## src/rtl/baud_ctrl_if.sv

```systemverilog
// Host configuration, engine handshake and baud generator signals of the baud controller.
interface baud_ctrl_if #(
   parameter int unsigned DL_WIDTH  = 16,
   parameter int unsigned PSD_WIDTH = 4
);
   // Host register access
   logic                 dlab;
   logic                 cfg_wr;
   logic [1:0]           cfg_sel;
   logic [7:0]           cfg_wdata;
   // TX/RX engine handshake
   logic                 tx_req;
   logic                 rx_req;
   logic                 tx_busy;
   logic                 rx_busy;
   // Baud generator
   logic                 active;
   logic [DL_WIDTH-1:0]  divisor_latch;
   logic [PSD_WIDTH-1:0] psd;
   logic                 new_baud;
   // Grants and status
   logic                 enable_baud;
   logic                 enable_sample;
   logic                 cfg_pending;
   logic                 cfg_busy;
   logic                 cfg_err;

   // Environment side: host, engines and generator
   modport master (
      output dlab, cfg_wr, cfg_sel, cfg_wdata,
      output tx_req, rx_req, tx_busy, rx_busy, active,
      input  divisor_latch, psd, new_baud,
      input  enable_baud, enable_sample, cfg_pending, cfg_busy, cfg_err
   );

   // Controller side
   modport slave (
      input  dlab, cfg_wr, cfg_sel, cfg_wdata,
      input  tx_req, rx_req, tx_busy, rx_busy, active,
      output divisor_latch, psd, new_baud,
      output enable_baud, enable_sample, cfg_pending, cfg_busy, cfg_err
   );
endinterface

```

## src/rtl/baud_ctrl.sv

```systemverilog
// Baud configuration controller: stages divisor writes, commits them once TX/RX
// characters have drained, requests a generator recompute and gates tick enables.
module baud_ctrl #(
   parameter int unsigned DL_WIDTH    = 16,
   parameter int unsigned PSD_WIDTH   = 4,
   parameter int unsigned ACT_TIMEOUT = 64
) (
   input logic        clk,
   input logic        reset,
   baud_ctrl_if.slave bus
);

   localparam int unsigned CNT_W    = $clog2(ACT_TIMEOUT + 1);
   localparam int unsigned CNT_LAST = ACT_TIMEOUT - 1;

   localparam logic [1:0] SEL_DLL = 2'd0;
   localparam logic [1:0] SEL_DLM = 2'd1;
   localparam logic [1:0] SEL_PSD = 2'd2;

   typedef enum logic [2:0] {
      ST_RUN,
      ST_DRAIN,
      ST_LOAD,
      ST_SETTLE,
      ST_WAIT_ACT
   } state_t;

   state_t               state_q;
   logic [CNT_W-1:0]     cnt_q;
   logic [DL_WIDTH-1:0]  dl_stg_q;
   logic [PSD_WIDTH-1:0] psd_stg_q;
   logic [DL_WIDTH-1:0]  dl_q;
   logic [PSD_WIDTH-1:0] psd_q;
   logic                 pend_q;
   logic                 new_baud_q;
   logic                 en_baud_q;
   logic                 en_sample_q;
   logic                 busy_q;
   logic                 err_q;

   logic                 stage_wr;
   logic                 grant_ok;
   logic                 drained;

   // A host write only counts while the divisor latch is open and the target is real.
   assign stage_wr = bus.cfg_wr && bus.dlab && (bus.cfg_sel != 2'd3);
   // Ticks may flow only while the old divisors are still in force.
   assign grant_ok = (state_q == ST_RUN) || (state_q == ST_DRAIN);
   // Safe point to swap divisors: nothing in flight and the host has closed the latch.
   assign drained  = !bus.tx_busy && !bus.rx_busy && !bus.dlab;

   // Staged divisor bytes, writable in every state.
   always_ff @(posedge clk or posedge reset) begin
      if (reset) begin
         dl_stg_q  <= DL_WIDTH'(1);
         psd_stg_q <= '0;
      end else if (stage_wr) begin
         case (bus.cfg_sel)
            SEL_DLL: dl_stg_q[7:0]  <= bus.cfg_wdata;
            SEL_DLM: dl_stg_q[15:8] <= bus.cfg_wdata;
            SEL_PSD: psd_stg_q      <= bus.cfg_wdata[PSD_WIDTH-1:0];
            default: ;
         endcase
      end
   end

   // Pending flag: set by any staging write, cleared as LOAD retires unless refreshed then.
   always_ff @(posedge clk or posedge reset) begin
      if (reset) begin
         pend_q <= 1'b0;
      end else if (stage_wr) begin
         pend_q <= 1'b1;
      end else if (state_q == ST_LOAD) begin
         pend_q <= 1'b0;
      end
   end

   // Tick grants follow requests one cycle late, and only with a live generator.
   always_ff @(posedge clk or posedge reset) begin
      if (reset) begin
         en_baud_q   <= 1'b0;
         en_sample_q <= 1'b0;
      end else begin
         en_baud_q   <= grant_ok && bus.tx_req && bus.active;
         en_sample_q <= grant_ok && bus.rx_req && bus.active;
      end
   end

   // Commit sequencer: drain, load divisors, let the generator settle, wait for active.
   always_ff @(posedge clk or posedge reset) begin
      if (reset) begin
         state_q    <= ST_SETTLE;
         cnt_q      <= '0;
         dl_q       <= DL_WIDTH'(1);
         psd_q      <= '0;
         new_baud_q <= 1'b0;
         busy_q     <= 1'b1;
         err_q      <= 1'b0;
      end else begin
         new_baud_q <= 1'b0;
         case (state_q)
            ST_RUN: begin
               if (pend_q && !bus.dlab) begin
                  state_q <= ST_DRAIN;
                  busy_q  <= 1'b1;
               end
            end
            ST_DRAIN: begin
               if (drained) begin
                  state_q    <= ST_LOAD;
                  dl_q       <= dl_stg_q;
                  psd_q      <= psd_stg_q;
                  new_baud_q <= 1'b1;
               end
            end
            ST_LOAD: begin
               state_q <= ST_SETTLE;
            end
            ST_SETTLE: begin
               // active may still describe the old divisors here, so it is not looked at.
               cnt_q   <= '0;
               state_q <= ST_WAIT_ACT;
            end
            ST_WAIT_ACT: begin
               if (bus.active) begin
                  state_q <= ST_RUN;
                  busy_q  <= 1'b0;
                  err_q   <= 1'b0;
               end else if (cnt_q == CNT_W'(CNT_LAST)) begin
                  state_q <= ST_RUN;
                  busy_q  <= 1'b0;
                  err_q   <= 1'b1;
               end else begin
                  cnt_q <= cnt_q + CNT_W'(1);
               end
            end
            default: begin
               state_q <= ST_SETTLE;
               busy_q  <= 1'b1;
            end
         endcase
      end
   end

   // Output drive
   assign bus.divisor_latch = dl_q;
   assign bus.psd           = psd_q;
   assign bus.new_baud      = new_baud_q;
   assign bus.enable_baud   = en_baud_q;
   assign bus.enable_sample = en_sample_q;
   assign bus.cfg_pending   = pend_q;
   assign bus.cfg_busy      = busy_q;
   assign bus.cfg_err       = err_q;

endmodule

```

## src/flat_wrapper.sv

```systemverilog
// flat-port wrapper written by rule: the top's interface ports become plain ports
module baud_ctrl_flat 
#(
   parameter int unsigned DL_WIDTH    = 16,
   parameter int unsigned PSD_WIDTH   = 4,
   parameter int unsigned ACT_TIMEOUT = 64
)
  (clk, reset, bus_dlab, bus_cfg_wr, bus_cfg_sel, bus_cfg_wdata, bus_tx_req, bus_rx_req, bus_tx_busy, bus_rx_busy, bus_active, bus_divisor_latch, bus_psd, bus_new_baud, bus_enable_baud, bus_enable_sample, bus_cfg_pending, bus_cfg_busy, bus_cfg_err);
  baud_ctrl_if #(.DL_WIDTH(DL_WIDTH), .PSD_WIDTH(PSD_WIDTH)) bus_i ();
  input logic clk;
  input logic reset;
  input wire logic [$bits(bus_i.dlab)-1:0] bus_dlab;
  input wire logic [$bits(bus_i.cfg_wr)-1:0] bus_cfg_wr;
  input wire logic [$bits(bus_i.cfg_sel)-1:0] bus_cfg_sel;
  input wire logic [$bits(bus_i.cfg_wdata)-1:0] bus_cfg_wdata;
  input wire logic [$bits(bus_i.tx_req)-1:0] bus_tx_req;
  input wire logic [$bits(bus_i.rx_req)-1:0] bus_rx_req;
  input wire logic [$bits(bus_i.tx_busy)-1:0] bus_tx_busy;
  input wire logic [$bits(bus_i.rx_busy)-1:0] bus_rx_busy;
  input wire logic [$bits(bus_i.active)-1:0] bus_active;
  output wire logic [$bits(bus_i.divisor_latch)-1:0] bus_divisor_latch;
  output wire logic [$bits(bus_i.psd)-1:0] bus_psd;
  output wire logic [$bits(bus_i.new_baud)-1:0] bus_new_baud;
  output wire logic [$bits(bus_i.enable_baud)-1:0] bus_enable_baud;
  output wire logic [$bits(bus_i.enable_sample)-1:0] bus_enable_sample;
  output wire logic [$bits(bus_i.cfg_pending)-1:0] bus_cfg_pending;
  output wire logic [$bits(bus_i.cfg_busy)-1:0] bus_cfg_busy;
  output wire logic [$bits(bus_i.cfg_err)-1:0] bus_cfg_err;
  assign bus_i.dlab = bus_dlab;
  assign bus_i.cfg_wr = bus_cfg_wr;
  assign bus_i.cfg_sel = bus_cfg_sel;
  assign bus_i.cfg_wdata = bus_cfg_wdata;
  assign bus_i.tx_req = bus_tx_req;
  assign bus_i.rx_req = bus_rx_req;
  assign bus_i.tx_busy = bus_tx_busy;
  assign bus_i.rx_busy = bus_rx_busy;
  assign bus_i.active = bus_active;
  assign bus_divisor_latch = bus_i.divisor_latch;
  assign bus_psd = bus_i.psd;
  assign bus_new_baud = bus_i.new_baud;
  assign bus_enable_baud = bus_i.enable_baud;
  assign bus_enable_sample = bus_i.enable_sample;
  assign bus_cfg_pending = bus_i.cfg_pending;
  assign bus_cfg_busy = bus_i.cfg_busy;
  assign bus_cfg_err = bus_i.cfg_err;
  baud_ctrl #(.DL_WIDTH(DL_WIDTH), .PSD_WIDTH(PSD_WIDTH), .ACT_TIMEOUT(ACT_TIMEOUT)) u_core (.clk(clk), .reset(reset), .bus(bus_i));
endmodule
```

## config.mk

```make
export PLATFORM = ihp-sg13g2
export DESIGN_NAME = baud_ctrl_flat
export DESIGN_NICKNAME = d
export VERILOG_FILES = /design/src/rtl/baud_ctrl_if.sv /design/src/rtl/baud_ctrl.sv /design/src/flat_wrapper.sv
export SDC_FILE = /design/constraint.sdc
export NUM_CORES = 1
export LEC_CHECK = 0
export BUFFER_PORTS_ARGS = -buffer_cell sg13g2_buf_2
export CORE_MARGIN = 17
export CORE_UTILIZATION = 35
export DETAILED_ROUTE_END_ITERATION = 6
export PLACE_DENSITY = 0.57
export SLEW_MARGIN = 0
export SYNTH_ARGS = -nofsm -noshare
export SYNTH_HDL_FRONTEND = slang
export SYNTH_SLANG_ARGS = --single-unit
```

## constraint.sdc

```tcl
create_clock -name clk -period 1.7 [get_ports clk]
set_input_delay 0.085 -clock clk [delete_from_list [all_inputs] [get_ports clk]]
set_output_delay 0.085 -clock clk [all_outputs]
set_load 0.05 [all_outputs]
```

# Word level (Yosys, flattened, before mapping)
# Index checks and enable logic that the tools add are counted.
dict set report word_totals {
  reg_bits 56
  in_bits 19
  out_inout_bits 26
  word_cells 73
}
dict set report op_classes {
  addsub 1
  eq_ne 13
  mux 18
  bitwise_logic 1
  n_reduce_logical 27
}
# op count
set ops {}
lappend ops {{2-to-1 mux 7 bit} 2}
lappend ops {{one-hot mux 7 bit (2 select lines)} 1}
lappend ops {{2-to-1 mux 3 bit} 4}
lappend ops {{one-hot mux 3 bit (4 select lines)} 1}
lappend ops {{AND reduction 2 bit} 5}
lappend ops {{logical AND 1 bit} 9}
lappend ops {{2-to-1 mux 1 bit} 9}
lappend ops {{AND reduction 3 bit} 3}
lappend ops {{!= test 2 bit, second input constant} 4}
lappend ops {{adder 7 x 1 -> 7 bit, second input constant} 1}
lappend ops {{== test 7 x 6 -> 1 bit, second input constant} 1}
lappend ops {{== test 3 x 2 -> 1 bit, second input constant} 2}
lappend ops {{nonzero test 2 bit} 3}
lappend ops {{== test 3 x 1 -> 1 bit, second input constant} 1}
lappend ops {{== test 3 bit, second input constant} 1}
lappend ops {{logical NOT 1 bit} 3}
lappend ops {{logical NOT 3 bit} 1}
lappend ops {{!= test 3 x 2 -> 1 bit, second input constant} 1}
lappend ops {{one-hot mux 1 bit (3 select lines)} 1}
lappend ops {{OR reduction 3 bit} 1}
lappend ops {{== test 2 x 1 -> 1 bit, second input constant} 1}
lappend ops {{== test 2 bit, second input constant} 1}
lappend ops {{logical NOT 2 bit} 1}
lappend ops {{!= test 2 x 1 -> 1 bit, second input constant} 1}
lappend ops {{2 further kinds} 2}

# Longest topological paths before layout
# Gate-level depths: netlist of the first run.
dict set report depth {
  ltp_word 5
  ltp_mapped 6
  mapped_depth_nobuf 4
}

# Least setup slack after synthesis of the first run
# OpenSTA, ideal clock, no wires.
dict set report synth_timing {
  path_type {register -> register}
  from {reg u_core.state_q[1]}
  to {reg u_core.dl_q[10] (netlist: u_core.bus.divisor_latch[10])}
  arrival_time_ns 0.918
  required_time_ns 1.576
  path_slack_ns 0.657
  path_stages_with_launch 6
  n_path_buf 2
  path_cell_list {dfrbpq_1 buf_8 inv_1 nor4_2 buf_8 mux2_2}
}
dict set report synth_via {
  elab_chain_len 2
}
# item line
set synth_lines {}
lappend synth_lines {{from (decl)} baud_ctrl.sv:28} ;# state_t state_q;
lappend synth_lines {{from (signal assigned)} baud_ctrl.sv:92} ;# state_q <= ST_SETTLE;
lappend synth_lines {{from (signal assigned)} baud_ctrl.sv:104} ;# state_q <= ST_DRAIN;
lappend synth_lines {{from (signal assigned)} baud_ctrl.sv:110} ;# state_q <= ST_LOAD;
lappend synth_lines {{== test 3 x 1 -> 1 bit} baud_ctrl.sv:101} ;# case (state_q)
lappend synth_lines {{AND reduction 2 bit (no line)} n/a}
lappend synth_lines {{to (signal assigned)} baud_ctrl.sv:111} ;# dl_q <= dl_stg_q;
lappend synth_lines {{to (decl)} baud_ctrl.sv:32} ;# logic [DL_WIDTH-1:0] dl_q;
# No other way between the ends.
# A chain may end at the register's enable or synchronous reset.

# Final worst setup path of the first run
dict set report layout_timing {
  from {reg u_core.state_q[1]}
  to {reg u_core.dl_q[11] (netlist: u_core.bus.divisor_latch[11])}
}
# Same word-level chain as after synthesis.

==> flow_summary.toml, run 1 <==
[grt]
overflow = 0
grtUsagemetal4 = 0
grt_pass1_vias = 1656
gr-usage-all-layers = 0.0459
use_metal2 = 0.106
busiest_layer = "Metal2"
antenna_found_initial = 0
grt_first_pass_wirelength_um = 10700
grt_use_metal3 = 0.0803
grt_max_degree = 9

[layout]
areaGrowthSynthToFinish_pct = 14.0
layout_commonest_cell = "dfrbpq_1"
final_cell_mix = "dfrbpq_1, buf_2, mux2_1, buf_1, o21ai_1"
num_antenna_cells = 0
nets = 268
nFillCells = 713
final_util = 0.421
register_area_um2 = 2740
multi_input_area_um2 = 1420
drive_gt1_frac = 0.287

[timing]
min_period_ps = 1200
max_freq_mhz = 833
relSlewSlack = 0.832
drv_fanout = 0
maxSlewViolCount = 0
finalCritPeriodShare = 0.707
setup_violations = 0
rsz0062_at_grt = "false"
fin_setup_tns_ps = 0
tightest_slew_ps = 421
clock_skew_ps = 6.00
hold_viol = 0

[clocking]
holdBufCountCts = 2
numClockSinks = 56
cts_root_buffer = "buf_4"
clk_pin_slew_ps = 50
postCtsSetupBuffers = 0
cts_tree = "done"
cts.htree.levels = 3
insertion_delay_ps = 240
cts_buffers = 9
clk_path_buf_depth = 2
cts_resized = 0

[route]
routed_wl_um = 6640
vias = 1480
first_iter_violations = 80
ant_nets = 0
post_drt_via_cell_ratio = 5.99
firstDrtPassIters = 4
wire_per_inst_um = 26.9
drc_errors = 0

[critical_path]
arrival_ps = 1320
crit_path_start_kind = "flip-flop"
crit_type = "reg2reg"
end_kind = "flip-flop"
required_ps = 1820
critPathMaxFanout = 7

[yosys]
ys_warn_count = 1
seq_area_frac_synth = 0.635
syn_avg_cell_area_um2 = 24.0
ys_types = 26
syn_inst = 180
syn_area_um2 = 4320
synthesis.nets = 199
ys_ff_latch = 56

[floorplanning]
initial_utilization = 0.370
fp.dieW_um = 145
dieHeight_um = 145
core-area_um2 = 11700
num_rows = 28
ios = 45
die_area_um2 = 21000
num_tap_cells = 0

[power_and_ir_drop]
power.density_nw_per_um2 = 804
cellLeakagePower_uw = 0.445
peakVddDrop_mv = 5.15

[placement]
gp_congestion = 0.512
io_buffers = 44
dpl.hpwl_um = 5070

[run]
cap_violations = 0

[outcome]
status = "complete, no violations"

[min_path]
hold_path.class = "in2reg"
-- state kept, by name, summed over array words and instances (netlist names) --
signal / count
u_core.bus.cfg_busy: 1
u_core.bus.cfg_err: 1
u_core.bus.cfg_pending: 1
u_core.bus.divisor_latch: 16
u_core.bus.enable_baud: 1
u_core.bus.enable_sample: 1
u_core.bus.new_baud: 1
u_core.bus.psd: 4
u_core.cnt_q: 7
u_core.dl_stg_q: 16
u_core.psd_stg_q: 4
u_core.state_q: 3
-- path summary, 6_finish.rpt --
path                                                     start                                  endpoint  slack [ps]  depth (start not counted)
worst max register to register   u_core.state_q[1]$_DFFE_PP1P_  u_core.bus.divisor_latch[11]$_DFFE_PP0P_         500                          4
max in group asynchronous                                reset  u_core.bus.divisor_latch[13]$_DFFE_PP0P_        1050                          4
worst min register to register  u_core.dl_stg_q[0]$_DFFE_PP1P_   u_core.bus.divisor_latch[0]$_DFFE_PP1P_         290                          2
worst max-delay path             u_core.state_q[1]$_DFFE_PP1P_  u_core.bus.divisor_latch[11]$_DFFE_PP0P_         500                          4
worst min-delay path                          bus_cfg_wdata[5]           u_core.dl_stg_q[13]$_DFFE_PP0P_          50                          2
min in group asynchronous                                reset            u_core.dl_stg_q[0]$_DFFE_PP1P_         200                          2
-- worst max-delay path: stages (launching register included) --
cell	delay, ps
dfrbpq_1	190
inv_1	60
nor4_2	380
buf_1	240
mux2_2	210
-- layout make-up --
cell class,instances,area share
multi-input combinational,108,0.288
clock buffer,9,0.0265
sequential,56,0.557
timing repair buffer,64,0.117
inverter,10,0.0111
-- synth_stat cells, drive strengths merged --
master / number / area, um2
and2: 2 / 18.1
inv: 10 / 54.4
nand2: 7 / 50.8
and3: 4 / 50.8
and4: 1 / 14.5
nand4: 2 / 21.8
a22oi: 2 / 21.7
mux2: 40 / 746
buf: 6 / 102
nand3: 5 / 45.4
nor2: 6 / 43.5
nor4: 1 / 21.8
nor3: 10 / 120
nand2b: 4 / 36.3
nor2b: 2 / 18.1
a21oi: 7 / 63.5
nand3b: 1 / 12.7
or3: 1 / 12.7
o21ai: 12 / 109
a21o: 1 / 12.7
dfrbpq: 56 / 2740
-- cell families (layout without fill, tap and decap cells) --
kind of cell | count (synthesis) | in the layout | share of synthesized area
flops | 56 | 56 | 0.635
simple gates | 46 | 46 | 0.108
mux | 40 | 40 | 0.173
compound gates | 22 | 22 | 0.0479
buf+inv | 16 | 83 | 0.0361
-- metrics by stage --
step                      worst slack [ps]  area, um2  instances  hold WS (ps)  power [uW]
after floorplan                        426       4320        180           181        3260
after global placement                 462       4740        235           249        3540
after detailed placement               439       4740        235           250        3540
after CTS                              486       4910        246          8.55        4000
after global routing                   424       4920        247          22.8        4140
final                                  499       4920        247          48.1        3960
-- per-layer routing --
metal	wire length (um)	part of all wire	vias up
Metal4	66	0.0099	0
Metal2	3420	0.51	656
Metal3	3160	0.48	10
Metal5	0	0	-
Metal1	-	-	814
-- where the power goes --
part / total, uW / switching [uW] / internal [uW]
Sequential: 2450 / 140 / 2310
Combinational: 1040 / 647 / 395
Clock: 459 / 264 / 195
Total: 3960 / 1050 / 2910
Note: power is estimated with default switching activity, not from simulation.
==> inputs of run 2 (changes only) <==
- ABC_AREA: default -> 1
- PLACE_DENSITY: 0.57 -> 0.6
- clock period: 1.7 -> 1.1 ns (I/O delays scaled with it)
==> flow_summary.toml, run 2 <==
[yosys]
synthesis.nets = 236
synth_top_area_frac = 0.649
ys_warn_count = 1
ys_top_cells_by_area = "dfrbpq_1, mux2_1, nand2_1, o21ai_1, inv_1"
ys_types = 21
synth_ff_type = "dfrbpq_1"
synth_common_cells = "dfrbpq_1, nand2_1, inv_1, o21ai_1, mux2_1"
syn_avg_cell_area_um2 = 19.5
seq_area_frac_synth = 0.649
yosysTopAreaCell = "dfrbpq_1"
yosysMostFrequentCell = "dfrbpq_1"
syn_area_um2 = 4230
syn_inst = 217
ys_ff_latch = 56

[layout]
final_cell_mix = "dfrbpq_1, buf_2, nand2_1, inv_1, o21ai_1"
multi_input_area_um2 = 1270
num_antenna_cells = 0
areaGrowthSynthToFinish_pct = 19.3
nFillCells = 711
drive_gt1_frac = 0.241
register_area_um2 = 2750
layout_commonest_cell = "dfrbpq_1"
nets = 320

[clocking]
cts_buffers = 9
cts_tree = "done"
numClockSinks = 56
insertion_delay_ps = 240
cts.htree.levels = 3
clk_pin_slew_ps = 50
cts_root_buffer = "buf_4"
clk_path_buf_depth = 2

[route]
post_drt_via_cell_ratio = 5.54
routed_wl_um = 7230
ant_nets = 0
first_iter_violations = 92
vias = 1657
wire_per_inst_um = 24.2
drc_errors = 0
firstDrtPassIters = 4

[timing]
min_period_ps = 1010
finalCritPeriodShare = 0.923
drv_fanout = 0
clock_skew_ps = 5.29
setup_violations = 0
maxSlewViolCount = 0
setup_slack_ps = 85.1
hold_viol = 0
tightest_slew_ps = 229
max_freq_mhz = 985
relSlewSlack = 0.909

[placement]
io_buffers = 44
gp_congestion = 0.470
pre_cts_slack_ps = 55.1
dpl.hpwl_um = 5480

[critical_path]
reg2reg_setup_slack_ps = 90
crit_slowest_cell = "dfrbpq_1"
crit_type = "reg2reg"
path_buf_inv = 2
arrival_ps = 1130
end_kind = "flip-flop"
slowest_delay_ps = 200
required_ps = 1220
critPathMaxFanout = 4
crit_family = "simple AND/OR/NAND/NOR gates"
crit_path_start_kind = "flip-flop"
crit_chain = "inv_1, nor3_2, nand4_1, nand3_1, nand2_2, buf_4, nor2_1, a21oi_1"

[floorplanning]
num_rows = 28
num_tap_cells = 0
fp.dieW_um = 144
initial_utilization = 0.365
dieHeight_um = 144
ios = 45
core-area_um2 = 11600
die_area_um2 = 20700

[power_and_ir_drop]
peakVddDrop_mv = 10.4
cellLeakagePower_uw = 0.434
power.density_nw_per_um2 = 1280
fin_total_pwr_uw = 6440

[grt]
overflow = 0
grt_pass1_vias = 1831
grt_first_pass_wirelength_um = 11300
gr-usage-all-layers = 0.0503
grt_max_degree = 9
antenna_found_initial = 0
use_metal2 = 0.127
grtUsagemetal4 = 0.00136
grt_use_metal3 = 0.0783
busiest_layer = "Metal2"

[outcome]
status = "complete, no violations"

[min_path]
hold_path.class = "in2reg"

[run]
cap_violations = 0
run 2: cell count changes after synthesis, moves of 4 or more:
cell     change
mux2_2      -11
o21ai_1     +11
nand2_1     +29
inv_1       +19
nand3_1     +11
mux2_1      -10
and3_1       -4
run 2: cells by family (layout without fill, tap and decap cells):
| family | after synthesis | after routing | share of synthesized area |
|---|---|---|---|
| compound gates | 34 | 34 | 0.0738 |
| xor+xnor | 1 | 1 | 0.00343 |
| buf+inv | 35 | 117 | 0.0515 |
| flops | 56 | 56 | 0.649 |
| mux | 19 | 19 | 0.0815 |
| simple gates | 72 | 72 | 0.141 |
run 2: report_power, final:
| group | internal (uW) | switching (uW) |
|---|---|---|
| Clock | 302 | 407 |
| Sequential | 3640 | 224 |
| Combinational | 665 | 1210 |
run 2: per-stage QoR:
stage | instances | hold WS (ps) | setup TNS (ps) | instance area [um2] | util
2_1_floorplan | 217 | 136 | 0 | 4230 | -
3_3_place_gp | 280 | 206 | 0 | 4780 | 0.413
3_5_place_dp | 280 | 206 | 0 | 4780 | 0.413
4_1_cts | 293 | 3.92 | 0 | 4980 | 0.430
5_1_grt | 299 | 2.44 | -10.1 | 5050 | 0.436
6_report | 299 | 16.9 | 0 | 5050 | 0.436
run 2: worst reg2reg max path: stages (launching register included):
cell	delay, ps
dfrbpq_1	200
inv_1	60
nor3_2	100
nand4_1	130
nand3_1	120
nand2_2	90
buf_4	100
nor2_1	50
a21oi_1	40
run 2: timing repair:
action | CTS | global route
hold buffers | 4 | 1
endpoints found under the hold margin | 4 | 1
resized for setup | 0 | 4
setup endpoints to repair | 0 | 8
setup buffers | 0 | 5
run 2: path summary, 6_finish.rpt:
kind | start | endpoint | cells past startpoint
max in group asynchronous | reset | u_core.cnt_q[4]$_DFFE_PP0P_ | 4
worst min-delay path | bus_cfg_wdata[7] | u_core.dl_stg_q[15]$_DFFE_PP0P_ | 3
worst max-delay path | u_core.cnt_q[3]$_DFFE_PP0P_ | u_core.cnt_q[0]$_DFFE_PP0P_ | 8
worst max register to register | u_core.cnt_q[3]$_DFFE_PP0P_ | u_core.cnt_q[0]$_DFFE_PP0P_ | 8
worst min register to register | u_core.cnt_q[6]$_DFFE_PP0P_ | u_core.cnt_q[6]$_DFFE_PP0P_ | 2
min in group asynchronous | reset | u_core.psd_stg_q[0]$_DFFE_PP0P_ | 2
run 2: metal layers:
metal   part of all wire  up-vias  routed length (um)
Metal5                 0        -                   0
Metal4             0.013        0                  96
Metal3              0.43       12                3110
Metal2              0.56      720                4030
Metal1                 -      925                   -
run 2: area by class of cell:
class                   count  area share
multi-input cells         126       0.252
repair buffers             78       0.145
inverters                  30      0.0331
flip-flops and latches     56       0.544
clock buffers               9      0.0259
==> inputs of run 3 (changes only) <==
--- a/config.mk
+++ b/config.mk
@@ -9,2 +9,3 @@
 export BUFFER_PORTS_ARGS = -buffer_cell sg13g2_buf_2
+export CORE_ASPECT_RATIO = 1.75
 export CORE_MARGIN = 17
--- a/constraint.sdc
+++ b/constraint.sdc
@@ -3,2 +3,2 @@
 set_output_delay 0.055 -clock clk [all_outputs]
-set_load 0.05 [all_outputs]
+set_load 0.02 [all_outputs]
==> flow_summary.toml, run 3 (same netlist as run 2, synthesis figures left out) <==
[layout]
layout_commonest_cell = "buf_2"
fin_area_um2 = 5080
final_cell_mix = "buf_2, dfrbpq_1, nand2_1, inv_1, o21ai_1"
nets = 317
areaGrowthSynthToFinish_pct = 20.1
drive_gt1_frac = 0.264
num_antenna_cells = 0

[timing]
hold_viol = 0
setup_violations = 0
finalCritPeriodShare = 0.962
drv_fanout = 0
min_period_ps = 1060
clock_skew_ps = 3.52
tightest_slew_ps = 288
maxSlewViolCount = 0
max_freq_mhz = 945
relSlewSlack = 0.885
rsz0062_at_grt = "true"

[grt]
gr-usage-all-layers = 0.0534
antenna_found_initial = 0
grt_max_degree = 9
overflow = 0
grt_first_pass_wirelength_um = 11900
grt_pass1_vias = 1765

[route]
wire_per_inst_um = 26.0
ant_nets = 0
routed_wl_um = 7700
drc_errors = 0
firstDrtPassIters = 4
first_iter_violations = 87
vias = 1686
post_drt_via_cell_ratio = 5.70

[floorplanning]
num_tap_cells = 0
initial_utilization = 0.366
ios = 45
die_area_um2 = 21000
core-area_um2 = 11500
dieHeight_um = 179
num_rows = 37
fp.dieW_um = 117

[clocking]
holdBufCountCts = 0
clk_pin_slew_ps = 30
numClockSinks = 56
cts_tree = "done"
insertion_delay_ps = 170
cts.htree.levels = 3
cts_buffers = 9
clk_path_buf_depth = 2
cts_root_buffer = "buf_8"

[run]
cap_violations = 0

[critical_path]
startpoint = "u_core.cnt_q[0]$_DFFE_PP0P_"
rr_startpoint = "u_core.cnt_q[0]$_DFFE_PP0P_"
crit_path_start_kind = "flip-flop"
arrival_ps = 1110
crit_type = "reg2reg"
critPathMaxFanout = 8
end_kind = "flip-flop"
required_ps = 1160

[power_and_ir_drop]
p_seq_frac = 0.611
cellLeakagePower_uw = 0.425
peakVddDrop_mv = 10.0
switching_share = 0.230
fin_total_pwr_uw = 6350
pwr-share-comb = 0.221
power.density_nw_per_um2 = 1250
p_clk_frac = 0.167
p_int_uw = 4890
p_sw_uw = 1460

[placement]
io_buffers = 44
gp_congestion = 0.498
place_area_um2 = 4790
dpl.hpwl_um = 6100

[min_path]
min_from = "bus_rx_req"
hold_path.class = "in2reg"

[outcome]
status = "complete, no violations"
==> run 3: cell count changes in the layout (fill, tap and decap cells not counted), moves of 2 or more <==
cell,change
dlygate4sd3_1,-5
buf_2,+3
buf_4,-12
dfrbpq_2,+2
nand2_2,+2
nand2_1,-2
buf_8,+10
dfrbpq_1,-2
==> run 3: repair_timing <==
action	4_1_cts	5_1_grt
gates resized for setup	0	11
endpoints found under the setup margin	0	11
setup buffers	0	7
==> run 3: power by group through the flow <==
stage	logic [uW]	registers (uW)	clock network [uW]
3_3_place_gp	1360	3910	0
5_1_grt	1550	3940	1170
4_1_cts	1380	3900	1090
3_5_place_dp	1370	3920	0
2_1_floorplan	623	4070	0
6_report	1410	3880	1060
==> run 3: path summary, 6_finish.rpt <==
kind	slack [ps]	endpoint	cells past startpoint
max	40	u_core.cnt_q[1]$_DFFE_PP0P_	8
min	30	u_core.bus.enable_sample$_DFF_PP0_	3
max reg2reg	40	u_core.cnt_q[1]$_DFFE_PP0P_	8
min reg2reg	280	u_core.cnt_q[6]$_DFFE_PP0P_	2
max in group asynchronous	620	u_core.state_q[2]$_DFFE_PP0P_	3
min in group asynchronous	170	u_core.cnt_q[1]$_DFFE_PP0P_	2
==> run 3: worst max-delay path, stage by stage, from the launching register on <==
cell and delay (ps):
dfrbpq_2 190, nand2_2 60, nor3_2 110, nand4_1 150, nand3_1 120, nand2_2 130
buf_1 100, nand3_1 40, nand2_1 50
==> run 3: through the flow <==
stage                     setup WS, ps  TNS, ps  instances  hold WS [ps]  utilization
after CTS                         30.6        0        289          26.1        0.433
final                             42.2        0        296          31.5        0.440
after global placement            60.3        0        280           207        0.415
after floorplan                    116        0        217           136            -
after global routing             -29.9     -107        296          21.3        0.440
after detailed placement          38.1        0        280           210        0.415
==> run 3: layout make-up <==
type,instances,area (um2)
Fill cell,720,6470
Sequential cell,56,2750
Multi-Input combinational cell,126,1280
Timing Repair Buffer,75,664
Clock buffer,9,212
Inverter,30,167
==> run 3: metal layers <==
layer | up-vias | track usage | share of wire | wire [um]
Metal3 | 9 | 0.0757 | 0.39 | 3040
Metal4 | 0 | 0 | 0.0044 | 34
Metal1 | 919 | - | - | -
Metal5 | - | 0 | 0 | 0
Metal2 | 758 | 0.148 | 0.60 | 4630
